### src/rtl/synth_pkg.sv
// Shared types for the additive-synthesis datapath: partial word layout and scanner states.
package synth_pkg;

   localparam int unsigned DEFAULT_PHASE_W = 24;

   typedef struct packed {
      logic [DEFAULT_PHASE_W-1:0] inc;
      logic [DEFAULT_PHASE_W-1:0] phase;
   } partial_word_t;

   typedef enum logic [1:0] {
      CLEAR,
      IDLE,
      SCAN
   } scan_state_t;

endpackage

### src/rtl/partial_phase_scanner.sv
// Sweeps all partials once per sample tick: reads {inc, phase}, writes back phase+inc and
// streams the pre-increment phase downstream. Also owns host config writes and post-reset clear.
module partial_phase_scanner
   import synth_pkg::*;
#(
   parameter int unsigned PHASE_W = DEFAULT_PHASE_W,
   parameter int unsigned DEPTH   = 64
) (
   input  logic                     clk,
   input  logic                     rst_n,
   input  logic                     sample_tick,
   input  logic                     cfg_valid,
   output logic                     cfg_ready,
   input  logic [$clog2(DEPTH)-1:0] cfg_addr,
   input  logic [PHASE_W-1:0]       cfg_inc,
   output logic                     out_valid,
   input  logic                     out_ready,
   output logic [PHASE_W-1:0]       out_phase,
   output logic [$clog2(DEPTH)-1:0] out_index,
   output logic                     out_last,
   output logic                     busy,
   output logic                     overrun,
   output logic [$clog2(DEPTH)-1:0] ram_addr,
   output logic                     ram_we,
   output logic [2*PHASE_W-1:0]     ram_din,
   input  logic [2*PHASE_W-1:0]     ram_dout
);

   localparam int unsigned    AW       = $clog2(DEPTH);
   localparam logic [AW-1:0]  LAST_IDX = AW'(DEPTH - 1);

   scan_state_t        r_state, w_state_nxt;
   logic [AW-1:0]      r_idx, w_idx_nxt;
   logic               r_out_valid;
   logic [PHASE_W-1:0] r_out_phase;
   logic [AW-1:0]      r_out_index;
   logic               r_out_last;
   logic               r_overrun;

   logic               w_adv;
   logic               w_load;
   logic [PHASE_W-1:0] w_inc;
   logic [PHASE_W-1:0] w_phase;

   assign w_inc   = ram_dout[2*PHASE_W-1:PHASE_W];
   assign w_phase = ram_dout[PHASE_W-1:0];
   // Advance only when the output slot is free or being drained, so a stall never re-increments.
   assign w_adv   = !r_out_valid || out_ready;

   always_comb begin
      w_state_nxt = r_state;
      w_idx_nxt   = r_idx;
      w_load      = 1'b0;
      cfg_ready   = 1'b0;
      ram_addr    = r_idx;
      ram_we      = 1'b0;
      ram_din     = '0;
      unique case (r_state)
         CLEAR: begin
            ram_we    = 1'b1;
            w_idx_nxt = r_idx + 1'b1;
            if (r_idx == LAST_IDX) begin
               w_idx_nxt   = '0;
               w_state_nxt = IDLE;
            end
         end
         IDLE: begin
            cfg_ready = !sample_tick;
            ram_addr  = cfg_addr;
            if (sample_tick) begin
               w_idx_nxt   = '0;
               w_state_nxt = SCAN;
            end else if (cfg_valid) begin
               ram_we  = 1'b1;
               ram_din = {cfg_inc, {PHASE_W{1'b0}}};
            end
         end
         SCAN: begin
            if (w_adv) begin
               ram_we    = 1'b1;
               ram_din   = {w_inc, w_phase + w_inc};
               w_load    = 1'b1;
               w_idx_nxt = r_idx + 1'b1;
               if (r_idx == LAST_IDX) begin
                  w_state_nxt = IDLE;
               end
            end
         end
         default: begin
            w_state_nxt = CLEAR;
            w_idx_nxt   = '0;
         end
      endcase
   end

   always_ff @(posedge clk or negedge rst_n) begin
      if (!rst_n) begin
         r_state <= CLEAR;
         r_idx   <= '0;
      end else begin
         r_state <= w_state_nxt;
         r_idx   <= w_idx_nxt;
      end
   end

   always_ff @(posedge clk or negedge rst_n) begin
      if (!rst_n) begin
         r_out_valid <= 1'b0;
         r_out_phase <= '0;
         r_out_index <= '0;
         r_out_last  <= 1'b0;
      end else if (w_load) begin
         r_out_valid <= 1'b1;
         r_out_phase <= w_phase;
         r_out_index <= r_idx;
         r_out_last  <= (r_idx == LAST_IDX);
      end else if (out_ready) begin
         r_out_valid <= 1'b0;
      end
   end

   // Ticks arriving mid-sweep are dropped; flag stays up until reset.
   always_ff @(posedge clk or negedge rst_n) begin
      if (!rst_n) begin
         r_overrun <= 1'b0;
      end else if (r_state == SCAN && sample_tick) begin
         r_overrun <= 1'b1;
      end
   end

   assign out_valid = r_out_valid;
   assign out_phase = r_out_phase;
   assign out_index = r_out_index;
   assign out_last  = r_out_last;
   assign overrun   = r_overrun;
   assign busy      = (r_state != IDLE) || r_out_valid;

endmodule
### config.mk
export PLATFORM = asap7
export DESIGN_NAME = partial_phase_scanner
export DESIGN_NICKNAME = d
export VERILOG_FILES = /design/src/rtl/synth_pkg.sv /design/src/rtl/partial_phase_scanner.sv
export SDC_FILE = /design/constraint.sdc
export NUM_CORES = 1
export LEC_CHECK = 0
export ABC_AREA = 0
export BUFFER_PORTS_ARGS = -buffer_cell BUFx3_ASAP7_75t_R
export CORE_MARGIN = 1
export CORE_UTILIZATION = 45
export CORNER = WC
export CTS_BUF_LIST = BUFx4_ASAP7_75t_R
export DETAILED_ROUTE_END_ITERATION = 8
export PLACE_DENSITY = 0.74
export SETUP_SLACK_MARGIN = 15.0
export SLEW_MARGIN = 20
export SYNTH_ARGS = -nofsm -noshare
export SYNTH_HDL_FRONTEND = slang
export SYNTH_SLANG_ARGS = --single-unit
### constraint.sdc
# times in ps, capacitances in fF
create_clock -name clk -period 981 [get_ports clk]
set_clock_uncertainty 20 [all_clocks]
set_input_delay 0 -clock clk [delete_from_list [all_inputs] [get_ports clk]]
set_output_delay 0 -clock clk [all_outputs]
set_load 5 [all_outputs]
* Word-level counts from Yosys, hierarchy flattened
Cells that the tools add are included.
** Word-level totals
- Flip-flop bits (word level) :: 41
- Output and inout port bits :: 90
- Logic and storage cells :: 44
** Operators by class
- Add/subtract/negate cells :: 2
- Equality and inequality tests :: 6
- Mux-type cells :: 21
- Reductions and logical operators :: 8
** Operators by type and width (count)
- two-way mux 48 bit :: 3
- one-hot mux 48 bit (2 select lines) :: 1
- adder 24 bit :: 1
- two-way mux 6 bit :: 4
- one-hot mux 6 bit (3 select lines) :: 1
- two-way mux 1 bit :: 7
- adder 6 x 1 -> 6 bit, second input constant :: 1
- == test 6 bit, second input constant :: 1
- two-way mux 2 bit :: 3
- one-hot mux 2 bit (3 select lines) :: 1
- inequality test 2 bit, second input constant :: 2
- one-hot mux 1 bit (3 select lines) :: 1
- == test 2 x 1 -> 1 bit, second input constant :: 1
- == test 2 bit, second input constant :: 1
- logical NOT 1 bit :: 2
- logical NOT 2 bit :: 1
- logical OR 1 bit :: 2
- inequality test 2 x 1 -> 1 bit, second input constant :: 1
- AND reduction 2 bit :: 1
- nonzero test 2 bit :: 1
- logical AND 1 bit :: 1

* Longest topological paths before layout
Gate-level depths: netlist of the first run.
- Depth after elaboration :: 5
- Mapped depth :: 8
- Depth with buffers taken out :: 7

* Worst setup path after synthesis of the first run
No wires, ideal clock.
- Path kind :: reg-to-reg
- Start point :: register r_state[1]
- End point :: register r_idx[1]
- Arrival time :: 365.1 ps
- Setup slack :: 560.5 ps
- Stages on the path, launching flop included :: 8
- Path buffers :: 2
- Clock period less this slack :: 420.5 ps
- Cells stage by stage :: DFFASRHQNx1 -> AND3x1 -> BUFx2 -> AO21x1 -> BUFx2 -> OR3x1 -> OAI21x1 -> AO22x1
** On the way
- Cells in the longest elaborated chain, start to end :: 3
- Elaborated cells between the ends (all ways) :: 7
** RTL lines
- start: declaration :: line partial_phase_scanner.sv:32 : scan_state_t r_state, w_state_nxt;
- start signal: assignment :: line partial_phase_scanner.sv:101 : r_state <= w_state_nxt;
- == test 2 bit or == test 2 x 1 -> 1 bit (tied branches) :: line partial_phase_scanner.sv:58 : unique case (r_state)
- inequality test 2 bit (no source line)
- AND reduction 2 bit (no source line)
- end signal: assignment :: line partial_phase_scanner.sv:102 : r_idx <= w_idx_nxt;
- end: declaration :: line partial_phase_scanner.sv:33 : logic [AW-1:0] r_idx, w_idx_nxt;
Parallel ways exist; a longest one is shown, timed or not.
A chain may end at the register's enable or synchronous reset.

* Final worst setup path of the first run
- Start point :: register r_state[0]
- End point :: output port ram_din[23]
** On the way
- Cells in the longest elaborated chain, start to end :: 2
- Elaborated cells between the ends (all ways) :: 3
** RTL lines
- == test 2 bit or == test 2 x 1 -> 1 bit (tied branches) :: line partial_phase_scanner.sv:58
- one-hot mux 48 bit (2 select lines) (*) :: line partial_phase_scanner.sv:58
- end: declaration :: line partial_phase_scanner.sv:25 : output logic [2*PHASE_W-1:0] ram_din,
Mark *: on every way between the ends. The rest lies on a longest branch, timed or not.

==> run_results.csv, run 1 <==
group,metric,value,unit
timing,worst_slack,322,ps
timing,slew_headroom,31.5,%
floorplan,die_height,13.7,um
global_route,use_m3,20.4,%
logic_synthesis,ys_ff_latch,41,
clock_network,clock_sinks,41,
power_and_ir_drop,p_leak,1160,nW
job,maxCapViolCount,0,
routing,wl_m4,235,um
floorplan,std_cell_rows,42,
cells_and_area,n_fill_cell,727,
cells_and_area,antenna_cells,0,
worst_setup_path,setup.worst_path.start,"r_state[0]$_DFFE_PN0P_",
global_route,use_m4,4.61,%
power_and_ir_drop,p_int,0.0539,mW
clock_network,htree_num_levels,2,
timing,period_minus_slack,659,ps
worst_setup_path,path_class,"reg -> out",
routing,drtPass1Iterations,4,
placement,place_ws,416,ps
routing,drt_iter0_markers,66,
worst_setup_path,arrival,639,ps
outcome,status,"finished, final reports clean",
timing,slew_violations,0,
logic_synthesis,synth.distinct_cells,34,
timing,period_share,67.2,%
power_and_ir_drop,ir_drop,557,uV
timing,setup_tns,0,ps
worst_setup_path,crit_path_end_kind,"primary output",
clock_network,cts_setup_buffers,0,
clock_network,cts_tree,"built",
cells_and_area,layout-drive-gt1-share,57.1,%
routing,drc,0,
logic_synthesis,netlist_instances,498,
logic_synthesis,synth_seq_area_share,25.4,%
worst_hold_path,hold_path.class,"in -> reg",
placement,port_buffers,172,
power_and_ir_drop,powerDensity,1040,mW/mm^2
logic_synthesis,syn-cell-area,61.2,um^2
floorplan,die_area,187,um^2
power_and_ir_drop,p_comb_share,49.1,%
timing,finalHoldViolations,0,
worst_hold_path,holdCritStartpoint,"ram_dout[23]",
floorplan,core,132,um^2
routing,m3_wirelength,742,um
power_and_ir_drop,power_switching_share,35.5,%
global_route,grt.total_usage,10.3,%
timing,finalSetupViolations,0,
placement,gp_congestion,0.585,
worst_setup_path,required,961,ps
routing,avgRoutedWirePerCell,1.97,um
floorplan,dieWidth,13.7,um
power_and_ir_drop,p_sw,0.0303,mW
logic_synthesis,ys_warn_count,1,
global_route,grt-busiest-layer,"M2",
timing,tightest_slew,219,ps
power_and_ir_drop,pwr-share-clk,25.4,%
floorplan,start_util,46.5,%
global_route,grt_pass1_vias,5302,
cells_and_area,syn_to_final_growth,34.3,%
logic_synthesis,synthFlopType,"DFFASRHQNx1",
worst_setup_path,cp_max_fo,16,
routing,vias_per_cell,6.83,
floorplan,num_io_pins,173,
placement,dp_hpwl,1.28,mm
routing,drt-m2-wl,559,um
clock_network,root_buffer,"BUFx4",
worst_setup_path,r2r_start,"r_state[0]$_DFFE_PN0P_",
clock_network,clock_path_buffers,2,
timing,max_freq,1.52,GHz
clock_network,clk_pin_slew,36,ps
routing,wl,1.60,mm
cells_and_area,finish.net_count,814,
routing,vias,5576,
clock_network,insertion_delay,81,ps
global_route,grt_start_max_net_pins,45,
routing,ant_nets,0,
worst_setup_path,start_kind,"flip-flop",
timing,rsz0062_at_grt,"false",
global_route,grt_pass1_wl,2.48,mm
logic_synthesis,avgSynthCellArea,0.123,um^2
global_route,grt_overflow,0,
global_route,use_m2,22.8,%
power_and_ir_drop,seqPwrFrac,25.5,%
logic_synthesis,synth-async-reset-ratio,100,%
clock_network,cts_made_buffers,5,
synthesized netlist by cell type (2+ instances only):
cell         instances  area (um^2)
AOI211x1             3        0.525
AO221x1              9         1.31
BUFx2               49         3.57
NAND3x1              3        0.481
OA21x2              13         1.33
INVx1               41         1.79
AND4x1               5        0.510
DFFASRHQNx1         41         15.5
AO31x2               8         1.87
AND3x1              14         1.22
AO32x1              26         3.03
NAND2x1             13         1.14
AO22x1               6        0.787
AO21x1              78         6.82
NOR2x1              10        0.875
XOR2x2              36         5.77
OR3x1                6        0.525
AND5x1               2        0.233
AOI21x1              6        0.700
XNOR2x2              6        0.962
OR2x2               12         1.05
OA211x2              6        0.700
BUFx6f               2        0.292
AND2x2              78         6.82
OAI21x1              6        0.700
MAJx2               11         1.44
cell usage in the layout (no fill, tap or decap), types with 14 or more instances in the layout:
cell type / n
AND3x1: 14
BUFx2: 62
INVx1: 41
XOR2x2: 36
TIEHIx1: 41
AO32x1: 26
AND2x2: 78
DFFASRHQNx1: 41
AO21x1: 78
BUFx3: 172
critical path: stages (launching register included):
cell and delay, ps:
DFFASRHQNx1 145, AND2x2 64, NAND2x1 88, BUFx2 100, NOR3x1 35, AO21x1 37
OR3x1 45, BUFx3 38
area by class of cell:
type / instances / area, um^2 / share of cell area, %
tie: 41 / 1.79 / 2.18
multi-input combinational: 364 / 40.0 / 48.6
inverter: 41 / 1.79 / 2.18
clock inverter: 2 / 0.131 / 0.160
tap: 84 / 2.45 / 2.98
clock buffer: 6 / 0.612 / 0.745
sequential: 41 / 15.5 / 18.9
timing repair buffer: 237 / 19.9 / 24.3
power groups by stage:
stage	registers (mW)	logic (mW)	clock network, mW
floorplan	0.0225	0.0268	0
global placement	0.0225	0.0382	0
detailed placement	0.0225	0.0385	0
CTS	0.0218	0.0417	0.0222
global route	0.0217	0.0437	0.0235
finish	0.0218	0.0419	0.0217
sequential cells by signal, summed over array words and instances, names as in the netlist:
signal and cells:
overrun 1, r_state 2, out_index 6, out_phase 24, r_idx 6, out_valid 1, out_last 1
cell families after synthesis:
family	share of synthesized area (%)
compound gates	30.5
xor+xnor	11.0
fa+ha+maj	2.36
buf+inv	9.24
flops	25.4
other cells	0.0714
simple gates	21.4
timing repair:
item,in CTS,in global routing
setup endpoints to repair,0,0
hold buffers,60,0
hold endpoints to repair,69,0
layer usage:
metal / vias up / share of wire (%)
M3: 403 / 46
M6: 0 / 0
M2: 2949 / 35
M4: 79 / 15
M5: 0 / 4.2
M7: - / 0
M1: 2145 / -
per-stage QoR:
stage                     power (mW)  area (um^2)  utilization (%)  hold WS (ps)  instances
after global placement        0.0607         76.8             58.3          18.0        746
final                         0.0854         82.2             62.5          6.60        816
after detailed placement      0.0609         77.1             58.5          19.1        748
after global routing          0.0889         82.2             62.5          4.45        816
after CTS                     0.0857         82.2             62.5          2.52        816
after floorplan               0.0492         63.0                -         -48.2        538
final timing paths:
check	slack, ps	cells past startpoint	endpoint
min in group asynchronous	10	6	out_phase[8]$_DFFE_PN0P_
max in group asynchronous	882	6	out_phase[9]$_DFFE_PN0P_
setup / recovery	322	7	ram_din[23]
hold / removal	7	5	out_phase[23]$_DFFE_PN0P_
setup reg to reg	477	6	r_idx[3]$_DFFE_PN0P_
hold reg to reg	83	1	out_valid$_DFFE_PN0P_
Power figures use the tool's default switching activity.
==> run 2: changes to the inputs <==
- PLACE_DENSITY: 0.74 -> 0.77
- clock period: 981 -> 590 ps (I/O delays scaled with it)
==> run 2 against run 1 <==
Net effect:
- utilization hardly changed
- non-clock buffer count is 1 higher
- sequential share of layout area hardly changed
- hold slack worse by 3.8 ps
- clock power is 75% higher
==> run_results.csv, run 2 (synthesized netlist as in run 1, its figures left out) <==
group,metric,value,unit
routing,drc,0,
timing,setup_tns,0,ps
routing,wl,1.65,mm
clock_network,clock_path_buffers,2,
floorplan,std_cell_rows,42,
routing,drtPass1Iterations,3,
placement,dp_hpwl,1.28,mm
cells_and_area,layout-drive-gt1-share,57.2,%
timing,slew_headroom,50.4,%
timing,rsz0062_at_grt,"false",
power_and_ir_drop,p_leak,1170,nW
timing,period_minus_slack,545,ps
worst_setup_path,worstSetupEndpoint,"ram_din[21]",
worst_setup_path,regToRegSetupSlack,113,ps
cells_and_area,final_cell_mix,"172 x BUFx3, 78 x AND2x2, 78 x AO21x1",
global_route,grt_start_max_net_pins,71,
timing,period_share,92.3,%
floorplan,die_height,13.7,um
routing,vias,5624,
cells_and_area,mostFrequentLayoutCell,"BUFx3",
cells_and_area,seqCellArea,15.5,um^2
worst_setup_path,crit_path_end_kind,"primary output",
worst_hold_path,hold_path.class,"in -> reg",
placement,gp_congestion,0.577,
cells_and_area,finish.net_count,815,
placement,port_buffers,172,
floorplan,die_area,187,um^2
routing,avgRoutedWirePerCell,2.02,um
timing,tightest_slew,159,ps
floorplan,core,132,um^2
worst_setup_path,setup.worst_path.start,"r_state[0]$_DFFE_PN0P_",
timing,finalHoldViolations,0,
worst_setup_path,path_class,"reg -> out",
placement,dp_cells,748,
timing,slew_violations,0,
cells_and_area,antenna_cells,0,
worst_setup_path,r2r_end,"r_idx[3]$_DFFE_PN0P_",
cells_and_area,syn_to_final_growth,34.4,%
floorplan,dieWidth,13.7,um
routing,vias_per_cell,6.88,
outcome,status,"finished, final reports clean",
global_route,grt.total_usage,10.6,%
cells_and_area,multi_input_area,40.0,um^2
clock_network,insertion_delay,83,ps
clock_network,root_buffer,"BUFx4",
worst_setup_path,start_kind,"flip-flop",
timing,max_freq,1.84,GHz
clock_network,clock_sinks,41,
global_route,grt_pass1_vias,5302,
routing,wl_m4,245,um
routing,drt_iter0_markers,156,
floorplan,num_io_pins,173,
routing,ant_nets,0,
cells_and_area,layoutNonFillerInstCount,817,
power_and_ir_drop,powerDensity,1740,mW/mm^2
global_route,grt_pass1_wl,2.52,mm
worst_setup_path,arrival,525,ps
clock_network,htree_num_levels,2,
worst_setup_path,required,570,ps
worst_hold_path,holdCritStartpoint,"ram_dout[10]",
worst_setup_path,r2r_start,"r_state[0]$_DFFE_PN0P_",
global_route,grt_overflow,0,
routing,drt-m2-wl,556,um
cells_and_area,n_fill_cell,714,
worst_setup_path,reg2reg_depth,6,
job,maxCapViolCount,0,
clock_network,clk_pin_slew,40,ps
timing,finalSetupViolations,0,
worst_setup_path,cp_max_fo,11,
cells_and_area,largest_register_ffs,24,
routing,m3_wirelength,783,um
floorplan,start_util,46.5,%
power_and_ir_drop,ir_drop,736,uV
clock_network,cts_made_buffers,5,
clock_network,cts_tree,"built",
## run 2: changes by cell type in the layout (fill, tap and decap cells not counted)
cell,change
INVx4,+1
INVx2,-1
BUFx2,+2
BUFx5,+1
BUFx4f,-2
BUFx4,-1
INVx5,+1
## run 2: power breakdown
part / total (mW) / leakage (nW) / switching, mW / internal, mW
registers: 0.0361 / 77.4 / 0.00000000000000000351 / 0.0360
clock network: 0.0379 / 12.5 / 0.0237 / 0.0142
logic: 0.0693 / 1080 / 0.0299 / 0.0383
total: 0.143 / 1170 / 0.0536 / 0.0885
## run 2: worst min-delay path by stage
stage / slack [ps] / depth (start not counted) / to
2_1_floorplan: -48 / 0 / out_index[0]$_DFFE_PN0P_
3_3_place_gp: 18 / 2 / overrun$_DFFE_PN0P_
3_5_place_dp: 19 / 2 / overrun$_DFFE_PN0P_
4_1_cts: 1 / 5 / out_phase[10]$_DFFE_PN0P_
5_1_grt: 1 / 5 / out_phase[10]$_DFFE_PN0P_
6_report: 3 / 5 / out_phase[10]$_DFFE_PN0P_
## run 2: worst max-delay path, cell delays in order, from the launching register on
cell and delay (ps):
DFFASRHQNx1 145, AND2x2 63, NAND2x1 57, BUFx2 73, AOI211x1 30, AO31x2 37
BUFx3 34
## run 2: cell type report
class	instances	share of cell area [%]
clock buffers	5	0.620
multi-input cells	364	48.6
well taps	84	2.98
tie cells	41	2.18
clock inverters	3	0.319
repair buffers	238	24.3
flip-flops and latches	41	18.9
inverters	41	2.18
## run 2: metrics by stage
stage	power [mW]	hold slack [ps]	util (%)	instance area (um^2)	setup slack, ps
after floorplan	0.0813	-48.2	-	63.0	169
after global placement	0.100	18.4	58.5	77.0	133
after detailed placement	0.101	18.8	58.5	77.0	125
after CTS	0.143	1.27	62.5	82.3	46.0
after global routing	0.148	1.31	62.5	82.3	26.4
final	0.143	2.84	62.5	82.3	45.1
## run 2: metal layers
metal	vias to the layer above	share of wire, %	GRT usage (%)
M2	2999	34	22.0
M3	405	47	21.8
M6	0	0	0
M5	0	3.9	2.80
M7	-	0	0
M1	2147	-	-
M4	73	15	5.14
## run 2: timing repair
action,in CTS,in global routing
setup buffers,0,0
endpoints found under the hold margin,68,0
hold buffers,61,0
==> run 3: changes to the inputs <==
- REMOVE_ABC_BUFFERS: not set -> 1
==> run 3 against run 2 <==
Net effect:
- the flow now finishes with violations (hold timing)
- hold slack worse by 3.2 ps
- cell area up 0.80%
- utilization up 0.50 points
- global-route usage down 0.20 points
- clock power up 3%
- sequential power about the same
- count of clock-buffer cells in the layout unchanged
- critical endpoint is now ram_din[19]
==> run_results.csv, run 3 (synthesized netlist as in run 1, its figures left out) <==
group,metric,value,unit
outcome,status,"finished, violations left",
outcome,violations,"hold timing",
worst_setup_path,path_class,"reg -> out",
routing,drc,0,
clock_network,clock_sinks,41,
global_route,grt_overflow,0,
power_and_ir_drop,powerDensity,1730,mW/mm^2
routing,m3_wirelength,762,um
job,maxCapViolCount,0,
clock_network,insertion_delay,86,ps
timing,slew_headroom,39.0,%
floorplan,core,132,um^2
cells_and_area,layout-drive-gt1-share,57.7,%
clock_network,cts_made_buffers,5,
worst_setup_path,worst_path_largest_cell_delay,118,ps
clock_network,htree_num_levels,2,
worst_setup_path,start_kind,"flip-flop",
cells_and_area,n_fill_cell,697,
clock_network,clock_path_buffers,2,
clock_network,clk_pin_slew,43,ps
cells_and_area,mostFrequentLayoutCell,"BUFx3",
global_route,grt_pass1_vias,5462,
timing,rsz0062_at_grt,"false",
timing,finalSetupViolations,0,
cells_and_area,final_util,63.0,%
placement,dp_hpwl,1.22,mm
routing,ant_nets,0,
cells_and_area,largest_register_ffs,24,
cells_and_area,finish.net_count,824,
routing,drtPass1Iterations,4,
worst_setup_path,crit_path_end_kind,"primary output",
timing,period_minus_slack,543,ps
global_route,grt_pass1_wl,2.50,mm
floorplan,num_io_pins,173,
worst_setup_path,cp_max_fo,14,
timing,timing.hold.ws,-0.342,ps
worst_setup_path,required,570,ps
cells_and_area,syn_to_final_growth,35.5,%
global_route,grt_start_max_net_pins,45,
routing,wl,1.59,mm
placement,gp_congestion,0.565,
power_and_ir_drop,ir_drop,841,uV
routing,drt-m2-wl,539,um
power_and_ir_drop,p_leak,1180,nW
timing,max_freq,1.84,GHz
floorplan,dieWidth,13.7,um
floorplan,die_height,13.7,um
worst_setup_path,cpMaxStageDelayCell,"DFFASRHQNx1",
timing,tightest_slew,195,ps
floorplan,std_cell_rows,42,
worst_hold_path,hold_path.class,"in -> async",
routing,drt_iter0_markers,89,
timing,period_share,92.1,%
placement,port_buffers,172,
timing,finalHoldViolations,1,
floorplan,start_util,46.5,%
clock_network,cts_tree,"built",
routing,vias_per_cell,6.76,
cells_and_area,antenna_cells,0,
worst_setup_path,arrival,523,ps
cells_and_area,final_cell_mix,"172 x BUFx3, 78 x AND2x2, 78 x AO21x1",
worst_setup_path,reg2reg_depth,6,
routing,wl_m4,200,um
clock_network,root_buffer,"BUFx4",
routing,vias,5580,
timing,slew_violations,0,
floorplan,die_area,187,um^2
power_and_ir_drop,total_power,0.144,mW
routing,avgRoutedWirePerCell,1.92,um
worst_setup_path,path_cells,"INVx1 -> AND2x2 -> NAND2x1 -> BUFx2 -> NOR2x1 -> AO21x1 -> BUFx3",
global_route,grt.total_usage,10.4,%
run 3: cell count changes in the layout (fill, tap and decap cells not counted):
cell   delta
BUFx2     +9
run 3: power by group:
part | total (mW) | switching, mW | leakage (nW) | internal, mW
Clock | 0.0390 | 0.0248 | 12.5 | 0.0142
Combinational | 0.0688 | 0.0293 | 1090 | 0.0384
Sequential | 0.0361 | 0.00000000000000000507 | 77.4 | 0.0360
run 3: routing by layer:
layer  vias up  GRT usage, %  part of all wire, %
M7           -             0                    0
M5           0          3.23                  5.5
M4          98          4.50                   13
M6           0             0                    0
M2        2940          21.9                   34
M3         377          21.2                   48
M1        2165             -                    -
run 3: final timing paths:
path	startpoint	slack (ps)	end
worst min register to register	overrun$_DFFE_PN0P_	82	overrun$_DFFE_PN0P_
min in group clk	ram_dout[16]	4	out_phase[16]$_DFFE_PN0P_
worst min-delay path	rst_n	-0.3	out_phase[20]$_DFFE_PN0P_
worst max-delay path	r_state[1]$_DFFE_PN0P_	47	ram_din[19]
max in group asynchronous	rst_n	496	out_phase[5]$_DFFE_PN0P_
worst max register to register	r_state[1]$_DFFE_PN0P_	114	out_phase[23]$_DFFE_PN0P_
run 3: worst max-delay path: cells and delay by family (launching register included):
kind                   cells  cell delay [ps]
DFF                        1              118
buffers and inverters      3              154
AOI/OAI and AO/OA          1               36
and+or+nand+nor            3              125
run 3: stage by stage:
step                      TNS [ps]  std cells  setup WS [ps]  area (um^2)  hold slack, ps
after floorplan              -2245        487          -76.1         59.1           -48.2
after global placement           0        748            136         77.0            18.3
after detailed placement         0        748            120         77.0            18.5
after CTS                        0        822           33.5         82.7            1.62
after global routing             0        826           20.0         83.0           0.244
final                            0        826           46.8         83.0          -0.342
run 3: area by class of cell:
type	count	area, um^2	share of cell area (%)
repair buffers	247	20.6	24.9
flip-flops and latches	41	15.5	18.7
well taps	84	2.45	2.95
inverters	41	1.79	2.16
clock inverters	3	0.262	0.316
multi-input cells	364	40.0	48.2
clock buffers	5	0.510	0.615
tie cells	41	1.79	2.16
run 3: timing repair:
| item | 4_1_cts | 5_1_grt |
|---|---|---|
| hold endpoints to repair | 68 | 1 |
| setup endpoints to repair | 0 | 2 |
| hold buffers | 66 | 1 |
| setup buffers | 0 | 3 |
